$ cat src/rtl/multicycle_ctrl.sv
// -----------------------------------------------------------------------------
// multicycle_ctrl
//   Main control FSM of the multi-cycle MIPS CPU. It decodes the IR opcode,
//   steps each instruction through FETCH/DECODE/EXEC/MEM/WB and drives every
//   datapath enable and mux select as a Moore function of the current state.
//   ALUctr feeds the downstream ALU decoder (ALUop), which merges it with func.
//
//   Build option: define ILLEGAL_TRAP_EN to send unknown opcodes to a HALT
//   state that holds until reset. When it is left undefined, an unknown opcode
//   is retired in DECODE as a NOP.
//
// Ports
//   clk        in   rising-edge clock
//   rst        in   synchronous active-high reset; forces all outputs to 0
//   op         in   IR[31:26], valid from DECODE onward
//   zero       in   ALU zero flag, used in the BEQ state
//   ALUctr     out  00 add, 01 sub, 10 use func, 11 or
//   ALUSrcA    out  0 PC, 1 rs
//   ALUSrcB    out  00 rt, 01 const 4, 10 sext imm, 11 sext imm<<2
//   PCSource   out  00 ALU result, 01 ALUOut, 10 jump target
//   pc_en      out  PCWrite | (PCWriteCond & zero)
//   IorD       out  0 PC address, 1 ALUOut address
//   MemRead, MemWrite, IRWrite, RegWrite   out  strobes
//   RegDst     out  0 rt, 1 rd
//   MemtoReg   out  0 ALUOut, 1 MDR
//   state      out  current state (debug)
//   instr_done out  high in the last cycle of each instruction
// -----------------------------------------------------------------------------
module multicycle_ctrl #(
   parameter logic [5:0] OP_RTYPE = 6'b000000,
   parameter logic [5:0] OP_LW    = 6'b100011,
   parameter logic [5:0] OP_SW    = 6'b101011,
   parameter logic [5:0] OP_BEQ   = 6'b000100,
   parameter logic [5:0] OP_J     = 6'b000010,
   parameter logic [5:0] OP_ADDI  = 6'b001000,
   parameter logic [5:0] OP_ORI   = 6'b001101
) (
   input  logic       clk,
   input  logic       rst,
   input  logic [5:0] op,
   input  logic       zero,
   output logic [1:0] ALUctr,
   output logic       ALUSrcA,
   output logic [1:0] ALUSrcB,
   output logic [1:0] PCSource,
   output logic       pc_en,
   output logic       IorD,
   output logic       MemRead,
   output logic       MemWrite,
   output logic       IRWrite,
   output logic       RegWrite,
   output logic       RegDst,
   output logic       MemtoReg,
   output logic [3:0] state,
   output logic       instr_done
);

   typedef enum logic [3:0] {
      FETCH  = 4'd0,
      DECODE = 4'd1,
      MEMADR = 4'd2,
      MEMRD  = 4'd3,
      MEMWB  = 4'd4,
      MEMWR  = 4'd5,
      RTEX   = 4'd6,
      RTWB   = 4'd7,
      BEQ    = 4'd8,
      JMP    = 4'd9,
      IMMEX  = 4'd10,
      IMMWB  = 4'd11,
      HALT   = 4'd12
   } state_t;

   typedef struct packed {
      logic [1:0] alu_ctr;
      logic       alu_src_a;
      logic [1:0] alu_src_b;
      logic [1:0] pc_source;
      logic       pc_write;
      logic       pc_write_cond;
      logic       iord;
      logic       mem_read;
      logic       mem_write;
      logic       ir_write;
      logic       reg_write;
      logic       reg_dst;
      logic       mem_to_reg;
      logic       done;
   } ctl_t;

   state_t cur;
   state_t nxt;
   ctl_t   ctl_r;
   ctl_t   ctl_nxt;
   logic   op_known;

   always_comb begin
      op_known = (op == OP_RTYPE) || (op == OP_LW)  || (op == OP_SW)   ||
                 (op == OP_BEQ)   || (op == OP_J)   || (op == OP_ADDI) ||
                 (op == OP_ORI);
   end

   // Next-state logic; reset overrides so the control word loaded alongside
   // the state register always describes the state being entered.
   always_comb begin
      nxt = FETCH;
      case (cur)
         FETCH:  nxt = DECODE;
         DECODE: begin
            if ((op == OP_LW) || (op == OP_SW))
               nxt = MEMADR;
            else if (op == OP_RTYPE)
               nxt = RTEX;
            else if (op == OP_BEQ)
               nxt = BEQ;
            else if (op == OP_J)
               nxt = JMP;
            else if ((op == OP_ADDI) || (op == OP_ORI))
               nxt = IMMEX;
            else
`ifdef ILLEGAL_TRAP_EN
               nxt = HALT;
`else
               nxt = FETCH;
`endif
         end
         MEMADR: nxt = (op == OP_SW) ? MEMWR : MEMRD;
         MEMRD:  nxt = MEMWB;
         RTEX:   nxt = RTWB;
         IMMEX:  nxt = IMMWB;
         HALT:   nxt = HALT;
         default: nxt = FETCH;
      endcase
      if (rst)
         nxt = FETCH;
   end

   // Control word for the state being entered. Registering it keeps the
   // outputs glitch-free while remaining a pure function of state. IMMEX's
   // add/or choice samples op at the DECODE->IMMEX edge; IR is stable then.
   always_comb begin
      ctl_nxt = '0;
      case (nxt)
         FETCH: begin
            ctl_nxt.mem_read  = 1'b1;
            ctl_nxt.ir_write  = 1'b1;
            ctl_nxt.alu_src_b = 2'b01;
            ctl_nxt.pc_write  = 1'b1;
         end
         DECODE: ctl_nxt.alu_src_b = 2'b11;
         MEMADR: begin
            ctl_nxt.alu_src_a = 1'b1;
            ctl_nxt.alu_src_b = 2'b10;
         end
         MEMRD: begin
            ctl_nxt.mem_read = 1'b1;
            ctl_nxt.iord     = 1'b1;
         end
         MEMWB: begin
            ctl_nxt.reg_write  = 1'b1;
            ctl_nxt.mem_to_reg = 1'b1;
            ctl_nxt.done       = 1'b1;
         end
         MEMWR: begin
            ctl_nxt.mem_write = 1'b1;
            ctl_nxt.iord      = 1'b1;
            ctl_nxt.done      = 1'b1;
         end
         RTEX: begin
            ctl_nxt.alu_src_a = 1'b1;
            ctl_nxt.alu_ctr   = 2'b10;
         end
         RTWB: begin
            ctl_nxt.reg_write = 1'b1;
            ctl_nxt.reg_dst   = 1'b1;
            ctl_nxt.done      = 1'b1;
         end
         BEQ: begin
            ctl_nxt.alu_src_a     = 1'b1;
            ctl_nxt.alu_ctr       = 2'b01;
            ctl_nxt.pc_write_cond = 1'b1;
            ctl_nxt.pc_source     = 2'b01;
            ctl_nxt.done          = 1'b1;
         end
         JMP: begin
            ctl_nxt.pc_write  = 1'b1;
            ctl_nxt.pc_source = 2'b10;
            ctl_nxt.done      = 1'b1;
         end
         IMMEX: begin
            ctl_nxt.alu_src_a = 1'b1;
            ctl_nxt.alu_src_b = 2'b10;
            ctl_nxt.alu_ctr   = (op == OP_ORI) ? 2'b11 : 2'b00;
         end
         IMMWB: begin
            ctl_nxt.reg_write = 1'b1;
            ctl_nxt.done      = 1'b1;
         end
         default: ctl_nxt = '0;
      endcase
   end

   always_ff @(posedge clk) begin
      if (rst)
         cur <= FETCH;
      else
         cur <= nxt;
      ctl_r <= ctl_nxt;
   end

   // Outputs are forced low while reset is held, so an instruction aborted
   // mid-flight never emits a write strobe.
   always_comb begin
      ALUctr     = rst ? 2'b00 : ctl_r.alu_ctr;
      ALUSrcA    = !rst && ctl_r.alu_src_a;
      ALUSrcB    = rst ? 2'b00 : ctl_r.alu_src_b;
      PCSource   = rst ? 2'b00 : ctl_r.pc_source;
      pc_en      = !rst && (ctl_r.pc_write || (ctl_r.pc_write_cond && zero));
      IorD       = !rst && ctl_r.iord;
      MemRead    = !rst && ctl_r.mem_read;
      MemWrite   = !rst && ctl_r.mem_write;
      IRWrite    = !rst && ctl_r.ir_write;
      RegWrite   = !rst && ctl_r.reg_write;
      RegDst     = !rst && ctl_r.reg_dst;
      MemtoReg   = !rst && ctl_r.mem_to_reg;
      state      = rst ? 4'd0 : cur;
`ifdef ILLEGAL_TRAP_EN
      instr_done = !rst && ctl_r.done;
`else
      // An unknown opcode retires as a NOP in DECODE; op is only valid from
      // DECODE onward, so this term is taken from the live opcode.
      instr_done = !rst && (ctl_r.done || ((cur == DECODE) && !op_known));
`endif
   end

endmodule

$ cat config.mk
export PLATFORM = asap7
export DESIGN_NAME = multicycle_ctrl
export DESIGN_NICKNAME = d
export VERILOG_FILES = /design/src/rtl/multicycle_ctrl.sv
export SDC_FILE = /design/constraint.sdc
export NUM_CORES = 1
export LEC_CHECK = 0
export BUFFER_PORTS_ARGS = -buffer_cell BUFx2_ASAP7_75t_R
export CAP_MARGIN = 0
export CORE_ASPECT_RATIO = 1.4
export CORE_MARGIN = 1.5
export CORE_UTILIZATION = 50
export CORNER = TC
export DETAILED_ROUTE_END_ITERATION = 10
export PLACE_DENSITY = 0.86
export SLEW_MARGIN = 15
export SYNTH_ARGS = -nofsm -noshare
export SYNTH_HDL_FRONTEND = slang
export SYNTH_SLANG_ARGS = --single-unit
$ cat constraint.sdc
# times in ps, capacitances in fF
create_clock -name clk -period 490 [get_ports clk]
set_clock_uncertainty 15 [all_clocks]
set_input_delay 98 -clock clk [delete_from_list [all_inputs] [get_ports clk]]
set_output_delay 98 -clock clk [all_outputs]
set_load 10 [all_outputs]
==> impl_metrics.env, run 1 <==
export IMPL_tightest_slew_ps=92.0
export IMPL_ios=29
export IMPL_overflow=0
export IMPL_drv_cap=0
export IMPL_row_count=25
export IMPL_start_util=0.530
export IMPL_rr_worst_depth=6
export IMPL_postCtsSetupRepairBufs=0
export IMPL_synth_yosys_seq_area_share=0.337
export IMPL_cellLeakagePower_nw=17.3
export IMPL_status="finished clean"
export IMPL_cts_resized=0
export IMPL_die_h_um=10.1
export IMPL_dieArea_sq_um=82.0
export IMPL_postRouteAntennaNets=0
export IMPL_grt_max_degree=20
export IMPL_startpoint_type="primary input"
export IMPL_drive_gt1_frac=0.331
export IMPL_synth_cells=144
export IMPL_worstHoldStart="op[1]"
export IMPL_max_stage_delay_ps=41
export IMPL_avgSynthCellArea_sq_um=0.126
export IMPL_fmax_mhz=2490
export IMPL_detailedRoute_firstPassIterationCount=2
export IMPL_port_buffers=28
export IMPL_ys_top_cells_by_count="NOR2x1 (31), DFFHQNx1 (21), INVx1 (14)"
export IMPL_ys_flop_type="DFFHQNx1"
export IMPL_ys_ff_latch=21
export IMPL_place_gp_congestion=0.490
export IMPL_worstHoldPathCells=2
export IMPL_drt_initial_drc_count=22
export IMPL_cts_tree="built"
export IMPL_stdcell_area_sq_um=20.7
export IMPL_synth_cell_types=33
export IMPL_fillers=194
export IMPL_clock_latency_ps=46
export IMPL_grtUsageTotal=0.0489
export IMPL_synth_async_sr_flop_share=0
export IMPL_hpwl_um=264
export IMPL_hold_viol_final=0
export IMPL_hold_buffers=0
export IMPL_fin_tns_setup_ps=0
export IMPL_drt_total_wl_um=311
export IMPL_fin_crit_sh=0.821
export IMPL_slew_viol_final=0
export IMPL_m4_length_um=24
export IMPL_synth_area_sq_um=18.2
export IMPL_grt_pass1_wl_um=524
export IMPL_yosysTopAreaCellShare=0.337
export IMPL_insertedDiodeCount=0
export IMPL_cts_buffers=3
export IMPL_crit_type="in2out"
export IMPL_post_route_util=0.604
export IMPL_synth_most_common_cell="NOR2x1"
export IMPL_min_to="ctl_r[11]$_SDFF_PN0_"
export IMPL_place_area_sq_um=20.4
export IMPL_worst_path_max_fanout=9
export IMPL_syn_nets=153
export IMPL_reg2reg_from="cur[2]$_SDFF_PP0_"
export IMPL_nets=173
export IMPL_rsz0062_at_grt="no"
export IMPL_end_kind="output port"
export IMPL_yosys_warnings=1
export IMPL_area_sequential_sq_um=6.12
export IMPL_worstPathCellList="BUFx2 -> XNOR2x2 -> AND3x1 -> OAI21x1 -> AND3x1 -> OA21x2 -> BUFx2"
export IMPL_yosysTopAreaCell="DFFHQNx1"
export IMPL_vias=1231
export IMPL_wl_per_cell_um=1.46
export IMPL_relSlewSlack=0.712
export IMPL_cts_buffer_depth=2
export IMPL_root_buffer="BUFx2"
export IMPL_cts_sinks=21
export IMPL_crit_required_ps=377
export IMPL_area_growth_pct=14.0
export IMPL_worst_ep_arrival_time_ps=289
export IMPL_setup_viol=0
export IMPL_min_path_type="in2reg"
export IMPL_vias_per_cell=5.78
export IMPL_vdd_drop_max_v=0.00242
export IMPL_multi_input_area_sq_um=10.1
export IMPL_reg2reg_setup_slack_ps=145
export IMPL_crit_slowest_cell="XNOR2x2"
export IMPL_clkTransAtPathRegs_ps=33
export IMPL_ys_top_cells_by_area="DFFHQNx1 (34%), NOR2x1 (15%), NAND2x1 (3.9%)"
export IMPL_drc=0
export IMPL_core_area_sq_um=34.3
export IMPL_dr_wl_m3_um=175
export IMPL_grt_pass1_vias=1208
export IMPL_die_w_um=8.09
export IMPL_cts_htree_levels=1
export IMPL_m2_length_um=93
export IMPL_reg2reg_to="ctl_r[14]$_DFF_P_"
export IMPL_period_minus_slack_ps=402
export IMPL_powerDensity_mw_per_mm2=4680
-- cell families (layout without fill, tap and decap cells) --
kind of cell | count (synthesis) | count (layout) | synth area share
adder cells (fa/ha/maj) | 1 | 1 | 0.00722
AO/OA/AOI/OAI | 25 | 25 | 0.172
AND/OR/NAND/NOR | 67 | 67 | 0.359
buffers and inverters | 28 | 47 | 0.108
flip-flops | 21 | 21 | 0.337
XOR/XNOR | 2 | 2 | 0.0177
-- area by class of cell --
class | instances | share of cell area
sequential | 21 | 0.296
clock buffer | 4 | 0.0141
timing repair buffer | 29 | 0.103
tap | 50 | 0.0704
multi-input combinational | 95 | 0.487
inverter | 14 | 0.0296
-- worst max-delay path, delay by kind of cell --
kind / cells / cell delay [ps]
AOI/OAI and AO/OA: 2 / 35
xor gates and xnor gates: 1 / 41
buffers and inverters: 2 / 65
and+or+nand+nor: 2 / 48
-- report_power, final --
part | internal, mW | leakage, nW | switching [mW]
clock network | 0.00834 | 0.273 | 0.0142
registers | 0.0521 | 4.64 | 0.00115
logic | 0.00692 | 12.4 | 0.0142
total | 0.0673 | 17.3 | 0.0296
-- how the worst max path moves through the flow --
| stage | cells after the start | endpoint | slack, ps | from |
|---|---|---|---|---|
| floorplan | 9 | ctl_r[14]$_DFF_P_ | 83 | op[3] |
| global placement | 7 | ctl_r[14]$_DFF_P_ | 86 | op[2] |
| detailed placement | 7 | ctl_r[14]$_DFF_P_ | 83 | op[2] |
| CTS | 7 | instr_done | 88 | op[0] |
| global route | 7 | instr_done | 83 | op[0] |
| finish | 7 | instr_done | 88 | op[0] |
-- layout by cell type, fill, tap and decap left out, types with 2 or more instances in the layout --
cell type  netlist  routed
OR2x6            2       2
AO32x1           2       2
AND3x1           4       4
DFFHQNx1        21      21
AOI21x1          3       3
AND2x2           3       3
OAI21x1          4       4
AND5x1           3       3
BUFx2            8      32
NAND2x1          8       8
NOR2x1          31      31
INVx1           14      14
AOI211x1         2       2
AO21x1           2       2
OR5x1            2       2
OAI22x1          2       2
OR4x1            3       3
AND4x1           3       3
NAND3x1          2       2
OA21x2           3       3
OA211x2          5       5
OR2x2            3       3
-- sequential cells by signal (all words and copies together), names as in the netlist --
signal  count
ctl_r      17
cur         4
-- stage by stage --
step / worst slack [ps] / total power [mW] / hold WS [ps] / std cells
detailed placement: 83.5 / 0.0767 / 93.7 / 209
global route: 83.5 / 0.0992 / 62.3 / 213
floorplan: 82.8 / 0.0745 / 86.1 / 144
global placement: 86.5 / 0.0762 / 93.7 / 209
CTS: 88.2 / 0.0973 / 62.2 / 213
finish: 87.9 / 0.0969 / 63.4 / 213
-- per-layer routing --
| metal | GRT usage | vias to the layer above | part of all wire |
|---|---|---|---|
| M3 | 0.115 | 67 | 0.56 |
| M4 | 0.0118 | 17 | 0.077 |
| M5 | 0.0275 | 0 | 0.058 |
| M2 | 0.0798 | 628 | 0.30 |
| M1 | - | 519 | - |
| M6 | 0 | 0 | 0 |
| M7 | 0 | - | 0 |
(Power assumes the default switching activity.)
==> run 2: changes to the inputs <==
==> constraint.sdc (replaced) <==
# times in ps, capacitances in fF
create_clock -name clk -period 381 [get_ports clk]
set_clock_uncertainty 15 [all_clocks]
set_input_delay 76.2 -clock clk [delete_from_list [all_inputs] [get_ports clk]]
set_output_delay 76.2 -clock clk [all_outputs]
set_load 10 [all_outputs]
==> run 2 against run 1 <==
Critical path type is now reg2out. Worst setup slack worse by 78 ps. Critical endpoint unchanged. Largest power group unchanged. Core utilization rose by 1.1 points. Sequential power is 29% higher.
==> impl_metrics.env, run 2 (synthesis results as in run 1) <==
export IMPL_status="finished clean"
export IMPL_finalNonFillerCells=215
export IMPL_setup_viol=0
export IMPL_relSlewSlack=0.713
export IMPL_hold_buffers=0
export IMPL_clock_latency_ps=46
export IMPL_clkTransAtPathRegs_ps=34
export IMPL_nets=175
export IMPL_crit_type="reg2out"
export IMPL_detailedRoute_firstPassIterationCount=3
export IMPL_crit_required_ps=290
export IMPL_die_h_um=10.1
export IMPL_cts_buffer_depth=2
export IMPL_slew_viol_final=0
export IMPL_fmax_mhz=2690
export IMPL_drive_gt1_frac=0.339
export IMPL_power_frac_seq=0.512
export IMPL_drt_initial_drc_count=20
export IMPL_cts_htree_levels=1
export IMPL_ios=29
export IMPL_reg_top3="ctl_r (17), cur (4)"
export IMPL_swShare=0.288
export IMPL_m4_length_um=24
export IMPL_powerDensity_mw_per_mm2=6350
export IMPL_grt_pass1_vias=1168
export IMPL_root_buffer="BUFx2"
export IMPL_die_w_um=8.09
export IMPL_dieArea_sq_um=82.0
export IMPL_m2_length_um=90
export IMPL_multi_input_area_sq_um=10.1
export IMPL_area_growth_pct=16.0
export IMPL_rsz0062_at_grt="no"
export IMPL_vias=1235
export IMPL_largest_register="ctl_r"
export IMPL_p_int_mw=0.0952
export IMPL_pwr_share_comb=0.206
export IMPL_period_minus_slack_ps=371
export IMPL_place_gp_congestion=0.491
export IMPL_fin_tns_setup_ps=0
export IMPL_startpoint_type="flop"
export IMPL_grtUsageTotal=0.0458
export IMPL_hpwl_um=260
export IMPL_end_kind="output port"
export IMPL_place_inst=211
export IMPL_dr_wl_m3_um=170
export IMPL_drv_cap=0
export IMPL_worst_ep_arrival_time_ps=280
export IMPL_wl_per_cell_um=1.39
export IMPL_tightest_slew_ps=92.0
export IMPL_hold_viol_final=0
export IMPL_drc=0
export IMPL_cts_resized=0
export IMPL_start_util=0.530
export IMPL_grt_pass1_wl_um=498
export IMPL_postCtsSetupRepairBufs=0
export IMPL_cts_sinks=21
export IMPL_postRouteAntennaNets=0
export IMPL_fin_crit_sh=0.974
export IMPL_vdd_drop_max_v=0.00427
export IMPL_min_path_type="in2reg"
export IMPL_grt_max_degree=16
export IMPL_largest_reg_flops=17
export IMPL_p_sw_mw=0.0385
export IMPL_fin_hold_ws_ps=42.3
export IMPL_drt_total_wl_um=299
export IMPL_cts_tree="built"
export IMPL_row_count=25
export IMPL_insertedDiodeCount=0
export IMPL_area_sequential_sq_um=6.12
export IMPL_p_clk_frac=0.283
export IMPL_cts_buffers=3
export IMPL_post_route_util=0.615
export IMPL_fillers=181
export IMPL_port_buffers=28
export IMPL_cellLeakagePower_nw=18.0
export IMPL_overflow=0
export IMPL_worst_path_max_fanout=8
export IMPL_layout_common_cells="NOR2x1 (31), BUFx2 (31), DFFHQNx1 (21)"
export IMPL_vias_per_cell=5.74
export IMPL_core_area_sq_um=34.3
## run 2: worst paths after layout
path,cells past startpoint,start,to,slack [ps]
hold / removal,2,op[1],ctl_r[11]$_SDFF_PN0_,42
setup / recovery,5,cur[0]$_SDFF_PP0_,instr_done,10
setup reg to reg,7,cur[0]$_SDFF_PP0_,ctl_r[3]$_DFF_P_,45
hold reg to reg,2,cur[3]$_SDFF_PP0_,ctl_r[11]$_SDFF_PN0_,92
## run 2: power by group through the flow
stage          sequential (mW)  clock, mW  combinational [mW]
2_1_floorplan           0.0706          0              0.0254
3_3_place_gp            0.0712          0              0.0271
3_5_place_dp            0.0713          0              0.0276
4_1_cts                 0.0684     0.0383              0.0276
5_1_grt                 0.0685     0.0401              0.0286
6_report                0.0684     0.0378              0.0275
## run 2: area by class of cell
| cell class | instances | share of cell area |
|---|---|---|
| clock buffer | 4 | 0.0201 |
| inverter | 14 | 0.0291 |
| multi-input combinational | 95 | 0.479 |
| sequential | 21 | 0.291 |
| tap | 50 | 0.0692 |
| timing repair buffer | 31 | 0.112 |
## run 2: layer usage
layer,vias up,share of wire,global-route usage
M7,-,0,0
M5,0,0.040,0.0229
M1,523,-,-
M6,0,0,0
M2,646,0.30,0.0716
M3,54,0.57,0.112
M4,12,0.080,0.0118
## run 2: critical path: stages (launching register included)
cell and delay, ps:
DFFHQNx1 81, INVx1 31, AND4x1 36, AND3x1 25, OA21x2 21, BUFx2 36
## run 2: through the flow
stage / power (mW) / setup WS [ps] / area [sq um]
after detailed placement: 0.0988 / 20.4 / 20.6
after global routing: 0.137 / 1.48 / 21.1
after floorplan: 0.0960 / -0.0173 / 18.2
final: 0.134 / 9.83 / 21.1
after CTS: 0.134 / 10.4 / 21.1
after global placement: 0.0984 / 22.7 / 20.6
==> run 3: changes to the inputs <==
--- a/config.mk
+++ b/config.mk
@@ -9,10 +9,10 @@
 export CAP_MARGIN = 0
 export CORE_ASPECT_RATIO = 1.4
 export CORE_MARGIN = 1.5
-export CORE_UTILIZATION = 50
+export CORE_UTILIZATION = 55
 export CORNER = TC
 export DETAILED_ROUTE_END_ITERATION = 10
-export PLACE_DENSITY = 0.86
+export PLACE_DENSITY = 0.92
 export SLEW_MARGIN = 15
 export SYNTH_ARGS = -nofsm -noshare
 export SYNTH_HDL_FRONTEND = slang
==> run 3 against run 2 <==
Register-to-register slack improved by 4 ps. Combinational power is essentially flat. Core utilization rose by 6.0 points. Global-route usage grew 0.46 points. Total power grew 0.28%. Worst hold slack worse by 0.74 ps. Flip-flop and latch count unchanged. First-iteration DRC count rose by 45%. Fmax rose by 0.16%. Sequential power about the same. Largest cell class unchanged. Largest power group unchanged.
==> impl_metrics.env, run 3 (synthesis results as in run 1) <==
export IMPL_cts_htree_levels=1
export IMPL_fin_tns_setup_ps=0
export IMPL_fin_crit_sh=0.973
export IMPL_drive_gt1_frac=0.345
export IMPL_stdcell_area_sq_um=21.0
export IMPL_grtUsageTotal=0.0504
export IMPL_min_path_type="in2reg"
export IMPL_drt_total_wl_um=299
export IMPL_vdd_drop_max_v=0.00349
export IMPL_worstHoldPathCells=2
export IMPL_rr_worst_depth=6
export IMPL_finalNonFillerCells=213
export IMPL_place_inst=209
export IMPL_largest_register="ctl_r"
export IMPL_cts_buffers=3
export IMPL_grt_pass1_wl_um=505
export IMPL_critPathTopFamily="flip-flops"
export IMPL_cp_num_buf_inv=2
export IMPL_vias_per_cell=5.74
export IMPL_hpwl_um=260
export IMPL_insertedDiodeCount=0
export IMPL_dieArea_sq_um=77.0
export IMPL_start_util=0.583
export IMPL_worst_ep_arrival_time_ps=279
export IMPL_place_area_sq_um=20.6
export IMPL_end_kind="output port"
export IMPL_fillers=187
export IMPL_power_frac_seq=0.511
export IMPL_cts_buffer_depth=2
export IMPL_cellLeakagePower_nw=18.0
export IMPL_layout_common_cells="NOR2x1 (31), BUFx2 (31), DFFHQNx1 (20)"
export IMPL_swShare=0.288
export IMPL_port_buffers=28
export IMPL_clock_latency_ps=47
export IMPL_ios=29
export IMPL_wl_per_cell_um=1.40
export IMPL_clkTransAtPathRegs_ps=35
export IMPL_nets=175
export IMPL_postCtsSetupRepairBufs=0
export IMPL_root_buffer="BUFx2"
export IMPL_detailedRoute_firstPassIterationCount=3
export IMPL_grt_max_degree=16
export IMPL_slew_viol_final=0
export IMPL_crit_type="reg2out"
export IMPL_pwr_share_comb=0.206
export IMPL_setup_viol=0
export IMPL_die_w_um=7.86
export IMPL_drv_cap=0
export IMPL_row_count=24
export IMPL_area_growth_pct=15.7
export IMPL_startpoint_type="flop"
export IMPL_path_depth=5
export IMPL_reg_top3="ctl_r (17), cur (4)"
export IMPL_hold_buffers=0
export IMPL_tightest_slew_ps=88.6
export IMPL_p_int_mw=0.0954
export IMPL_drt_initial_drc_count=29
export IMPL_powerDensity_mw_per_mm2=6380
export IMPL_hold_viol_final=0
export IMPL_p_sw_mw=0.0387
export IMPL_cts_tree="built"
export IMPL_crit_slowest_cell="DFFHQNx2"
export IMPL_rsz0062_at_grt="no"
export IMPL_post_route_util=0.675
export IMPL_postRouteAntennaNets=0
export IMPL_die_h_um=9.80
export IMPL_fmax_mhz=2700
export IMPL_period_minus_slack_ps=371
export IMPL_overflow=0
export IMPL_largest_reg_flops=17
export IMPL_status="finished clean"
export IMPL_place_ws_ps=12.4
export IMPL_max_stage_delay_ps=83
export IMPL_crit_required_ps=290
export IMPL_worst_path_max_fanout=8
export IMPL_p_clk_frac=0.283
export IMPL_place_gp_congestion=0.512
export IMPL_vias=1223
export IMPL_cts_sinks=21
export IMPL_finalWorstSetupSlack_ps=10.4
export IMPL_relSlewSlack=0.723
export IMPL_worstPathCellList="INVx1 -> AND4x1 -> AND3x1 -> OA21x2 -> BUFx2"
export IMPL_grt_pass1_vias=1209
export IMPL_core_area_sq_um=31.1
export IMPL_drc=0
-- run 3: changes by cell type in the layout (fill, tap and decap cells not counted) --
cell | previous run | this run
DFFHQNx1 | 21 | 20
DFFHQNx2 | 0 | 1
-- run 3: layout make-up --
type / count / area, sq um / share of cell area
clock buffer: 4 / 0.423 / 0.0201
inverter: 14 / 0.612 / 0.0291
multi-input combinational: 95 / 10.1 / 0.480
sequential: 21 / 6.14 / 0.292
tap: 48 / 1.40 / 0.0666
timing repair buffer: 31 / 2.36 / 0.112
-- run 3: final timing paths --
path / from / slack [ps] / end
hold reg to reg: cur[3]$_SDFF_PP0_ / 91 / ctl_r[11]$_SDFF_PN0_
setup / recovery: cur[0]$_SDFF_PP0_ / 10 / instr_done
hold / removal: op[1] / 42 / ctl_r[11]$_SDFF_PN0_
setup reg to reg: cur[2]$_SDFF_PP0_ / 49 / ctl_r[14]$_DFF_P_
-- run 3: timing repair --
action	in CTS	in global routing
endpoints found under the setup margin	0	1
endpoints found under the hold margin	0	0
resized for setup	0	1
-- run 3: power groups by stage --
| stage | Sequential, mW | Clock, mW | Combinational (mW) |
|---|---|---|---|
| finish | 0.0685 | 0.0380 | 0.0276 |
| global route | 0.0686 | 0.0400 | 0.0287 |
| CTS | 0.0684 | 0.0381 | 0.0278 |
| detailed placement | 0.0713 | 0 | 0.0277 |
| global placement | 0.0713 | 0 | 0.0273 |
| floorplan | 0.0706 | 0 | 0.0254 |
-- run 3: per-layer routing --
layer / routed length [um] / vias to the layer above / GRT usage
M7: 0 / - / 0
M5: 13 / 0 / 0.0237
M3: 174 / 53 / 0.118
M4: 25 / 13 / 0.0133
M2: 86 / 634 / 0.0845
M6: 0 / 0 / 0
M1: - / 523 / -
-- run 3: per-stage QoR --
step	hold WS, ps	total power [mW]
after floorplan	86.1	0.0960
after global placement	92.9	0.0986
after detailed placement	95.0	0.0990
after CTS	41.0	0.134
after global routing	39.0	0.137
final	41.6	0.134
